$ cat config.mk
export PLATFORM = ihp-sg13g2
export DESIGN_NAME = rf_write_scoreboard_flat
export DESIGN_NICKNAME = d
export VERILOG_FILES = /design/src/rtl/rf_write_scoreboard_if.sv /design/src/rtl/rf_write_scoreboard.sv /design/src/flat_wrapper.sv
export SDC_FILE = /design/constraint.sdc
export NUM_CORES = 1
export LEC_CHECK = 0
export ABC_AREA = 1
export BUFFER_PORTS_ARGS = -buffer_cell sg13g2_buf_2
export CAP_MARGIN = 20
export CORE_ASPECT_RATIO = 0.75
export CORE_MARGIN = 30
export CORE_UTILIZATION = 31
export DETAILED_ROUTE_END_ITERATION = 8
export GPL_ROUTABILITY_DRIVEN = 0
export GPL_TIMING_DRIVEN = 1
export PLACE_DENSITY = 0.55
export SYNTH_ARGS = -nofsm -noshare
export SYNTH_HDL_FRONTEND = slang
export SYNTH_SLANG_ARGS = --single-unit
$ cat constraint.sdc
create_clock -name clk -period 2.8 [get_ports clk]
set_input_delay 0.28 -clock clk [delete_from_list [all_inputs] [get_ports clk]]
set_output_delay 0.28 -clock clk [all_outputs]
set_load 0.01 [all_outputs]
$ cat src/rtl/rf_write_scoreboard_if.sv
// ---------------------------------------------------------------------------
// rf_write_scoreboard_if
//
// Purpose:
//   Bundles the request, query and status signals of the register-file write
//   scoreboard so producer/consumer logic and the scoreboard share one bus.
//
// Signals:
//   C       writeback destination register
//   RF      writeback request (register-file write of C)
//   I       issue destination (instruction that will later write I)
//   IV      issue valid for I
//   Q       query address for the operand hazard check
//   E       registered one-hot write-enable vector to the register file
//   busy    registered pending-write scoreboard
//   Q_busy  combinational busy[Q]
//   npend   registered count of set busy bits
//   err     sticky protocol-error flag
//
// Modports:
//   master  drives requests/queries, observes status (pipeline control side)
//   slave   the scoreboard itself
// ---------------------------------------------------------------------------
interface rf_write_scoreboard_if #(
    parameter int ADDR_W = 5
) ();

    localparam int NREG = 2 ** ADDR_W;

    logic [ADDR_W-1:0] C;
    logic              RF;
    logic [ADDR_W-1:0] I;
    logic              IV;
    logic [ADDR_W-1:0] Q;
    logic [NREG-1:0]   E;
    logic [NREG-1:0]   busy;
    logic              Q_busy;
    logic [ADDR_W:0]   npend;
    logic              err;

    modport master (
        output C, RF, I, IV, Q,
        input  E, busy, Q_busy, npend, err
    );

    modport slave (
        input  C, RF, I, IV, Q,
        output E, busy, Q_busy, npend, err
    );

endinterface

$ cat src/rtl/rf_write_scoreboard.sv
// ---------------------------------------------------------------------------
// rf_write_scoreboard
//
// Purpose:
//   Tracks which architectural registers have an outstanding producer.
//   An issue (IV/I) marks its destination busy; a writeback (RF/C) clears
//   the destination and pulses a one-hot write enable to the register file
//   one cycle later. Operand hazards are checked through Q/Q_busy. Protocol
//   violations (writeback with no producer, reissue without writeback) set
//   a sticky error flag but never block the state updates.
//
// Parameters:
//   ADDR_W        register address width
//   ZERO_PROTECT  1: register 0 is hard-wired (never enabled, never busy)
//   NREG          register count, always 2**ADDR_W
//
// Ports:
//   clk    single rising-edge clock
//   reset  synchronous active-high reset
//   bus    rf_write_scoreboard_if slave modport (requests, query, status)
// ---------------------------------------------------------------------------
module rf_write_scoreboard #(
    parameter int  ADDR_W       = 5,
    parameter int  ZERO_PROTECT = 1,
    localparam int NREG         = 2 ** ADDR_W
) (
    input  logic                   clk,
    input  logic                   reset,
    rf_write_scoreboard_if.slave   bus
);

    logic [NREG-1:0]  e_q;
    logic [NREG-1:0]  e_next;
    logic [NREG-1:0]  busy_q;
    logic [NREG-1:0]  busy_next;
    logic [ADDR_W:0]  npend_q;
    logic [ADDR_W:0]  npend_next;
    logic             err_q;
    logic             err_next;

    logic             c_prot;
    logic             i_prot;
    logic             wb_req;
    logic             iss_req;

    // Qualify the two requests: a request aimed at a hard-wired register 0
    // is simply dropped, so it neither enables a write nor raises an error.
    always_comb begin
        c_prot  = (ZERO_PROTECT != 0) && (bus.C == '0);
        i_prot  = (ZERO_PROTECT != 0) && (bus.I == '0);
        wb_req  = bus.RF && !c_prot;
        iss_req = bus.IV && !i_prot;
    end

    // Next-state computation. The writeback clear is applied before the
    // issue set so that when both target the same register the new producer
    // wins and the register stays busy. Error checks look at the scoreboard
    // as it was before this edge.
    always_comb begin
        e_next    = '0;
        busy_next = busy_q;
        err_next  = err_q;

        if (wb_req) begin
            e_next[bus.C]    = 1'b1;
            busy_next[bus.C] = 1'b0;
            if (!busy_q[bus.C]) begin
                err_next = 1'b1;
            end
        end

        if (iss_req) begin
            busy_next[bus.I] = 1'b1;
            if (busy_q[bus.I] && !(wb_req && (bus.C == bus.I))) begin
                err_next = 1'b1;
            end
        end
    end

    // Pending count is the popcount of the next scoreboard, so it is always
    // consistent with busy after the same edge and can never wrap.
    always_comb begin
        npend_next = '0;
        for (int k = 0; k < NREG; k++) begin
            npend_next = npend_next + {{ADDR_W{1'b0}}, busy_next[k]};
        end
    end

    // State registers. Reset overrides any request sampled in the same
    // cycle, discarding pending writes and suppressing the enable pulse.
    always_ff @(posedge clk) begin
        if (reset) begin
            e_q     <= '0;
            busy_q  <= '0;
            npend_q <= '0;
            err_q   <= 1'b0;
        end else begin
            e_q     <= e_next;
            busy_q  <= busy_next;
            npend_q <= npend_next;
            err_q   <= err_next;
        end
    end

    // Hazard query reads the registered scoreboard only; same-cycle issue
    // or writeback is deliberately not forwarded.
    assign bus.Q_busy = busy_q[bus.Q];
    assign bus.E      = e_q;
    assign bus.busy   = busy_q;
    assign bus.npend  = npend_q;
    assign bus.err    = err_q;

endmodule

$ cat src/flat_wrapper.sv
// flat-port wrapper written by rule: the top's interface ports become plain ports
module rf_write_scoreboard_flat 
#(
    parameter int  ADDR_W       = 5,
    parameter int  ZERO_PROTECT = 1,
    localparam int NREG         = 2 ** ADDR_W
)
  (clk, reset, bus_C, bus_RF, bus_I, bus_IV, bus_Q, bus_E, bus_busy, bus_Q_busy, bus_npend, bus_err);
  rf_write_scoreboard_if #(.ADDR_W(ADDR_W)) bus_i ();
  input  logic clk;
  input  logic reset;
  input wire logic [$bits(bus_i.C)-1:0] bus_C;
  input wire logic [$bits(bus_i.RF)-1:0] bus_RF;
  input wire logic [$bits(bus_i.I)-1:0] bus_I;
  input wire logic [$bits(bus_i.IV)-1:0] bus_IV;
  input wire logic [$bits(bus_i.Q)-1:0] bus_Q;
  output wire logic [$bits(bus_i.E)-1:0] bus_E;
  output wire logic [$bits(bus_i.busy)-1:0] bus_busy;
  output wire logic [$bits(bus_i.Q_busy)-1:0] bus_Q_busy;
  output wire logic [$bits(bus_i.npend)-1:0] bus_npend;
  output wire logic [$bits(bus_i.err)-1:0] bus_err;
  assign bus_i.C = bus_C;
  assign bus_i.RF = bus_RF;
  assign bus_i.I = bus_I;
  assign bus_i.IV = bus_IV;
  assign bus_i.Q = bus_Q;
  assign bus_E = bus_i.E;
  assign bus_busy = bus_i.busy;
  assign bus_Q_busy = bus_i.Q_busy;
  assign bus_npend = bus_i.npend;
  assign bus_err = bus_i.err;
  rf_write_scoreboard #(.ADDR_W(ADDR_W), .ZERO_PROTECT(ZERO_PROTECT)) u_core (.clk(clk), .reset(reset), .bus(bus_i));
endmodule
==> results.py, run 1 <==
metrics = {
    "clocking": {
        "cts.reportedPaths.clkPinSlew_ns": 0.03,
        "clock_path_buffers": 2,
        "total_number_of_clock_tree_sinks": 70,
        "cts-buffers-inserted": 17,
        "cts-htree-levels": 4,
        "cts_tree": "done",
        "clk-insertion-delay-late_ns": 0.30,
        "cts_root_buffer": "sg13g2_buf_8",
        "cts-hold-fix-buffers": 0,
    },
    "critical_path": {
        "path_class": "input port to register",
        "critPathCaptureType": "register",
        "crit_required_ns": 2.96,
        "worst_path_max_delay_cell": "sg13g2_a22oi_1",
        "worst-path-buf-inv": 5,
        "timing.critical_path.mode_cell": "sg13g2_nand2_2",
        "arrival_ns": 2.99,
        "startpoint_type": "input port",
        "crit_path_max_incr_delay_ns": 0.20,
        "crit_path_max_fanout": 4,
        "crit_family": "simple AND/OR/NAND/NOR gates",
    },
    "routing": {
        "antenna_left": 0,
        "avgViaCountPerCell": 5.35,
        "first_pass_iters": 4,
        "route.detailed.drc": 0,
        "wirelength_mm": 27.3,
        "drt-wirelength-per-cell_um": 24.9,
        "detailroute.via_count": 5850,
        "violation_count_after_the_first_detailed_routing_iteration": 317,
    },
    "floorplan": {
        "initial_core_util": 0.312,
        "die_area_um2": 53600,
        "pin_count": 91,
        "tap_cells": 0,
        "rows": 39,
        "die_w_um": 257,
        "die_height_um": 208,
        "core_area_um2": 29000,
    },
    "job": {
        "timing.max_cap.violations": 0,
    },
    "synth": {
        "synth_sequential_area_ratio": 0.379,
        "synth_top_cell_area_share": 0.379,
        "post-synth-top-area-cell": "sg13g2_dfrbpq_1",
        "yosys_register_bits": 70,
        "synth_warnings": 1,
        "dominantRegCellSynth": "sg13g2_dfrbpq_1",
        "syn_area_per_cell_um2": 13.0,
        "syn_inst": 695,
        "synth_cell_type_count": 35,
        "top_post_synthesis_cells_by_area": "sg13g2_dfrbpq_1, sg13g2_nand3_1, sg13g2_nor2_1",
        "syn_area_um2": 9060,
    },
    "cells_and_area": {
        "insertedDiodeCount": 0,
        "layout-drive-gt1-share": 0.206,
        "flow.area_growth_from_synthesis_pct": 43.6,
        "design.final.nets": 1105,
        "final_core_util": 0.448,
    },
    "sta": {
        "final.setup.worst_slack_ns": -0.0241,
        "achievable-frequency_mhz": 354,
        "grt_setup_unrepaired": "yes",
        "clock-skew-final_ns": 0.00985,
        "tightest_slew_ns": 0.236,
        "setup_viol_count_final": 2,
        "fanout_violations": 1,
        "timing.slew.headroom": 0.906,
        "final_critical_delay_including_setup_and_external_delays_ns": 2.82,
        "final_min_period_over_clock_period": 1.01,
        "final_max_slew_viol_count": 0,
        "timing.final.hold_violations": 0,
        "hold_ws_ns": 0.151,
    },
    "global_route": {
        "globalRouteTotalUtil": 0.0666,
        "grt_antenna_before_repair": 0,
        "grt_start_max_net_pins": 17,
        "overflow": 0,
        "grt_pass1_wl_mm": 39.9,
        "number_of_global_route_vias_before_repair": 5828,
    },
    "power_and_ir_drop": {
        "irDropWorstVdd_mv": 10.2,
        "power.density_cell_area_nw_per_um2": 227,
        "power_leakage_uw": 1.06,
    },
    "outcome": {
        "violations": "max-fanout violations, negative setup slack",
        "outcome": "finished, violations left",
    },
    "min_path": {
        "worst_hold_path_class": "input port to register",
    },
    "place": {
        "place_hpwl_mm": 22.5,
        "placement.io_buffers": 89,
    },
}
[layout make-up]
class | count | area (um2)
clock buffers | 17 | 749
clock inverters | 10 | 54.4
fillers | 1868 | 16000
inverters | 103 | 613
multi-input cells | 489 | 4760
flip-flops and latches | 70 | 3430
tie cells | 73 | 530
repair buffers | 332 | 2870
[cells by family after synthesis]
logic type,count (synthesis),synth area share
AND/OR/NAND/NOR,327,0.315
XOR/XNOR,30,0.0481
other,2,0.00160
buffers and inverters,134,0.106
flip-flops,70,0.379
AO/OA/AOI/OAI,130,0.147
multiplexers,2,0.00401
[cell usage after synthesis (13+ instances only)]
| cell type | n |
|---|---|
| sg13g2_inv_1 | 93 |
| sg13g2_nor2_1 | 82 |
| sg13g2_nand3_1 | 78 |
| sg13g2_dfrbpq_1 | 70 |
| sg13g2_nand2_1 | 68 |
| sg13g2_a22oi_1 | 52 |
| sg13g2_a21oi_1 | 38 |
| sg13g2_o21ai_1 | 29 |
| sg13g2_xnor2_1 | 25 |
| sg13g2_nand2_2 | 23 |
| sg13g2_buf_1 | 18 |
| sg13g2_nor3_1 | 13 |
[metal layers]
metal | part of all wire | vias to the layer above | routed length, um | GRT usage
Metal4 | 0.037 | 2 | 1020 | 0.00115
Metal1 | - | 3080 | - | -
Metal3 | 0.47 | 159 | 12700 | 0.116
Metal5 | 0.00022 | - | 6 | 0
Metal2 | 0.50 | 2609 | 13500 | 0.153
[sequential cells by signal, summed over array words and instances, names as in the netlist]
register	cells
u_core.bus.npend	6
u_core.bus.err	1
u_core.bus.busy	31
u_core.bus.E	32
[power breakdown]
group | internal, uW | switching, uW
logic | 141 | 205
clock network | 865 | 358
registers | 1370 | 7.01
[layout by cell type (no fill, tap or decap), drive strengths merged, types with 19 or more instances in the layout]
| master | Yosys | layout |
|---|---|---|
| a21oi | 48 | 48 |
| a22oi | 52 | 52 |
| buf | 31 | 349 |
| dfrbpq | 70 | 70 |
| inv | 103 | 113 |
| nand2 | 91 | 91 |
| nand3 | 78 | 78 |
| nor2 | 87 | 87 |
| nor3 | 19 | 19 |
| o21ai | 29 | 29 |
| tiehi | 1 | 70 |
| xnor2 | 25 | 25 |
[stage by stage]
stage	area, um2	setup TNS (ns)	worst slack, ns	std cells	power, uW
after global placement	11500	-1.24	-0.327	1022	1690
after detailed placement	11500	-1.35	-0.354	1022	1690
after global routing	13000	-0.825	-0.282	1094	3060
after CTS	12400	0	0.00204	1054	2930
final	13000	-0.0411	-0.0241	1094	2950
after floorplan	9580	0	0.141	766	1590
[what timing repair did]
action	4_1_cts	5_1_grt
hold endpoints to repair	0	0
gates resized for setup	2	59
setup buffers	5	41
setup endpoints to repair	2	5
pin swaps	5	69
cloned	0	0
[worst register-to-register path, delay by kind of cell, from the launching register on]
kind / cells / stage delay, ns
xor gates and xnor gates: 2 / 0.28
and+or+nand+nor: 20 / 1.47
AOI/OAI and AO/OA: 2 / 0.21
DFF: 1 / 0.20
buffers and inverters: 4 / 0.33
[path summary, 6_finish.rpt]
kind                                  start                        endpoint  slack, ns  depth (start not counted)
max reg2reg  u_core.bus.busy[20]$_SDFF_PP0_  u_core.bus.npend[3]$_SDFF_PP0_       0.16                         28
min reg2reg       u_core.bus.err$_SDFF_PP0_       u_core.bus.err$_SDFF_PP0_       0.34                          2
max                                bus_C[0]  u_core.bus.npend[3]$_SDFF_PP0_      -0.02                         32
min                                   reset     u_core.bus.E[22]$_SDFF_PP0_       0.15                          2
No activity file was read; power rests on OpenSTA's default activity.
==> run 2: changes to the inputs <==
--- a/config.mk
+++ b/config.mk
@@ -6,15 +6,15 @@
 export NUM_CORES = 1
 export LEC_CHECK = 0
 export ABC_AREA = 1
-export BUFFER_PORTS_ARGS = -buffer_cell sg13g2_buf_2
 export CAP_MARGIN = 20
 export CORE_ASPECT_RATIO = 0.75
 export CORE_MARGIN = 30
 export CORE_UTILIZATION = 31
 export DETAILED_ROUTE_END_ITERATION = 8
+export DONT_BUFFER_PORTS = 1
 export GPL_ROUTABILITY_DRIVEN = 0
 export GPL_TIMING_DRIVEN = 1
-export PLACE_DENSITY = 0.55
+export PLACE_DENSITY = 0.51
 export SYNTH_ARGS = -nofsm -noshare
 export SYNTH_HDL_FRONTEND = slang
 export SYNTH_SLANG_ARGS = --single-unit
==> run 2 against run 1 <==
The run ends with max-fanout violations unresolved. Clock power about the same. Die area unchanged. Fmax increased by 3.9%. First-iteration DRC count decreased by 11%.
==> results.py, run 2 (synthesis gave the netlist of run 1 again) <==
metrics = {
    "cells_and_area": {
        "leading_cell_type_in_the_layout_fill_and_taps_excluded": "sg13g2_buf_1",
        "top_library_cells_by_usage_in_the_layout_fill_and_taps_aside": "sg13g2_buf_1, sg13g2_inv_1, sg13g2_nand3_1, sg13g2_nor2_1",
        "layout-drive-gt1-share": 0.123,
        "largest_register_ffs": 32,
        "area_of_all_sequential_standard_cells_um2": 3430,
        "flow.area_growth_from_synthesis_pct": 27.4,
        "design.final.nets": 961,
        "insertedDiodeCount": 0,
        "design_area_um2": 11500,
        "non_filler_cells_final": 950,
        "multi_input_comb_area_um2": 4720,
        "fillCellCount": 1912,
    },
    "critical_path": {
        "timing.critical_path.mode_cell": "sg13g2_xnor2_1",
        "crit_required_ns": 2.97,
        "crit-reg2reg-launch": "u_core.bus.busy[2]$_SDFF_PP0_",
        "critPathCaptureType": "register",
        "arrival_ns": 2.89,
        "startpoint_type": "input port",
        "crit_path_max_incr_delay_ns": 0.21,
        "crit_path_max_fanout": 11,
        "worst_path_max_delay_cell": "sg13g2_xnor2_1",
        "path_class": "input port to register",
        "crit_start": "bus_I[3]",
    },
    "floorplan": {
        "die_w_um": 257,
        "pin_count": 91,
        "die_height_um": 208,
        "initial_core_util": 0.312,
        "rows": 39,
        "die_area_um2": 53600,
        "core_area_um2": 29000,
        "tap_cells": 0,
    },
    "global_route": {
        "globalRouteTotalUtil": 0.0664,
        "grt_pass1_wl_mm": 38.4,
        "number_of_global_route_vias_before_repair": 5249,
        "grt_antenna_before_repair": 0,
        "grt_start_max_net_pins": 60,
        "overflow": 0,
    },
    "power_and_ir_drop": {
        "power.density_cell_area_nw_per_um2": 250,
        "clock_power_share": 0.427,
        "switchingPower_uw": 540,
        "irDropWorstVdd_mv": 15.6,
        "share_of_power_burned_in_registers": 0.480,
        "power.share.combinational": 0.093,
        "power_leakage_uw": 1.13,
        "cellInternalPower_uw": 2340,
        "power.switching_fraction": 0.187,
        "post-layout-total-power_uw": 2890,
    },
    "job": {
        "timing.max_cap.violations": 0,
    },
    "min_path": {
        "worst_hold_startpoint": "reset",
        "worst_hold_path_class": "input port to register",
    },
    "sta": {
        "grt_setup_unrepaired": "yes",
        "achievable-frequency_mhz": 368,
        "timing.final.hold_violations": 0,
        "final_max_slew_viol_count": 0,
        "final_critical_delay_including_setup_and_external_delays_ns": 2.72,
        "clock-skew-final_ns": 0.0103,
        "tightest_slew_ns": 0.285,
        "final_min_period_over_clock_period": 0.971,
        "setup_viol_count_final": 0,
        "timing.slew.headroom": 0.886,
        "fanout_violations": 1,
        "hold_ws_ns": 0.0376,
    },
    "routing": {
        "route.detailed.drc": 0,
        "first_pass_iters": 4,
        "antenna_left": 0,
        "drt-wirelength-per-cell_um": 28.5,
        "avgViaCountPerCell": 5.67,
        "wirelength_mm": 27.0,
        "violation_count_after_the_first_detailed_routing_iteration": 281,
        "detailroute.via_count": 5390,
    },
    "clocking": {
        "cts.reportedPaths.clkPinSlew_ns": 0.03,
        "clk-insertion-delay-late_ns": 0.30,
        "cts-buffers-inserted": 17,
        "cts_tree": "done",
        "cts_root_buffer": "sg13g2_buf_8",
        "cts-hold-fix-buffers": 0,
        "cts-htree-levels": 4,
        "total_number_of_clock_tree_sinks": 70,
        "clock_path_buffers": 2,
    },
    "place": {
        "postPlaceCellArea_um2": 10500,
        "place_hpwl_mm": 22.2,
        "placement.io_buffers": 0,
        "placed_cells_incl_taps": 908,
    },
    "outcome": {
        "violations": "max-fanout violations",
        "outcome": "finished, violations left",
    },
}
-- run 2: changes by cell type in the layout (fill, tap and decap cells not counted), sizes merged --
cell and delta:
buf -144
-- run 2: cell type report --
class / instances / area share
clock buffer: 17 / 0.0649
clock inverter: 10 / 0.00472
inverter: 103 / 0.0506
multi-input combinational: 489 / 0.409
sequential: 70 / 0.297
tie: 73 / 0.0459
timing repair buffer: 188 / 0.128
-- run 2: final timing paths --
check                                         to  slack, ns  cells past startpoint
setup / recovery  u_core.bus.npend[3]$_SDFF_PP0_       0.08                     27
hold reg to reg        u_core.bus.err$_SDFF_PP0_       0.41                      2
hold / removal       u_core.bus.E[22]$_SDFF_PP0_       0.04                      1
setup reg to reg  u_core.bus.npend[3]$_SDFF_PP0_       0.15                     26
-- run 2: per-stage QoR --
| step | utilization | TNS [ns] | setup WS (ns) |
|---|---|---|---|
| 6_report | 0.398 | 0 | 0.0809 |
| 5_1_grt | 0.398 | -0.534 | -0.219 |
| 4_1_cts | 0.391 | 0 | 0.0626 |
| 3_5_place_dp | 0.363 | -0.758 | -0.241 |
| 3_3_place_gp | 0.363 | -0.532 | -0.184 |
| 2_1_floorplan | - | 0 | 0.141 |
-- run 2: layer usage --
metal	global-route usage	routed length [um]
Metal5	0.000711	108
Metal4	0.000327	757
Metal3	0.115	13100
Metal2	0.154	13100
-- run 2: critical path: cells and delay by family --
family | cells | cell delay, ns
XOR/XNOR | 7 | 0.98
AND/OR/NAND/NOR | 11 | 0.92
buffers and inverters | 7 | 0.57
AO/OA/AOI/OAI | 2 | 0.12
-- run 2: power groups by stage --
stage / Clock (uW) / Sequential, uW / Combinational (uW)
after floorplan: 0 / 1390 / 193
after global placement: 0 / 1400 / 247
after detailed placement: 0 / 1400 / 247
after CTS: 1260 / 1390 / 249
after global routing: 1300 / 1390 / 297
final: 1230 / 1380 / 268
-- run 2: repair_timing --
| action | in CTS | in global routing |
|---|---|---|
| setup endpoints to repair | 0 | 5 |
| gates resized for setup | 0 | 17 |
| hold endpoints to repair | 0 | 0 |
| setup buffers | 0 | 15 |
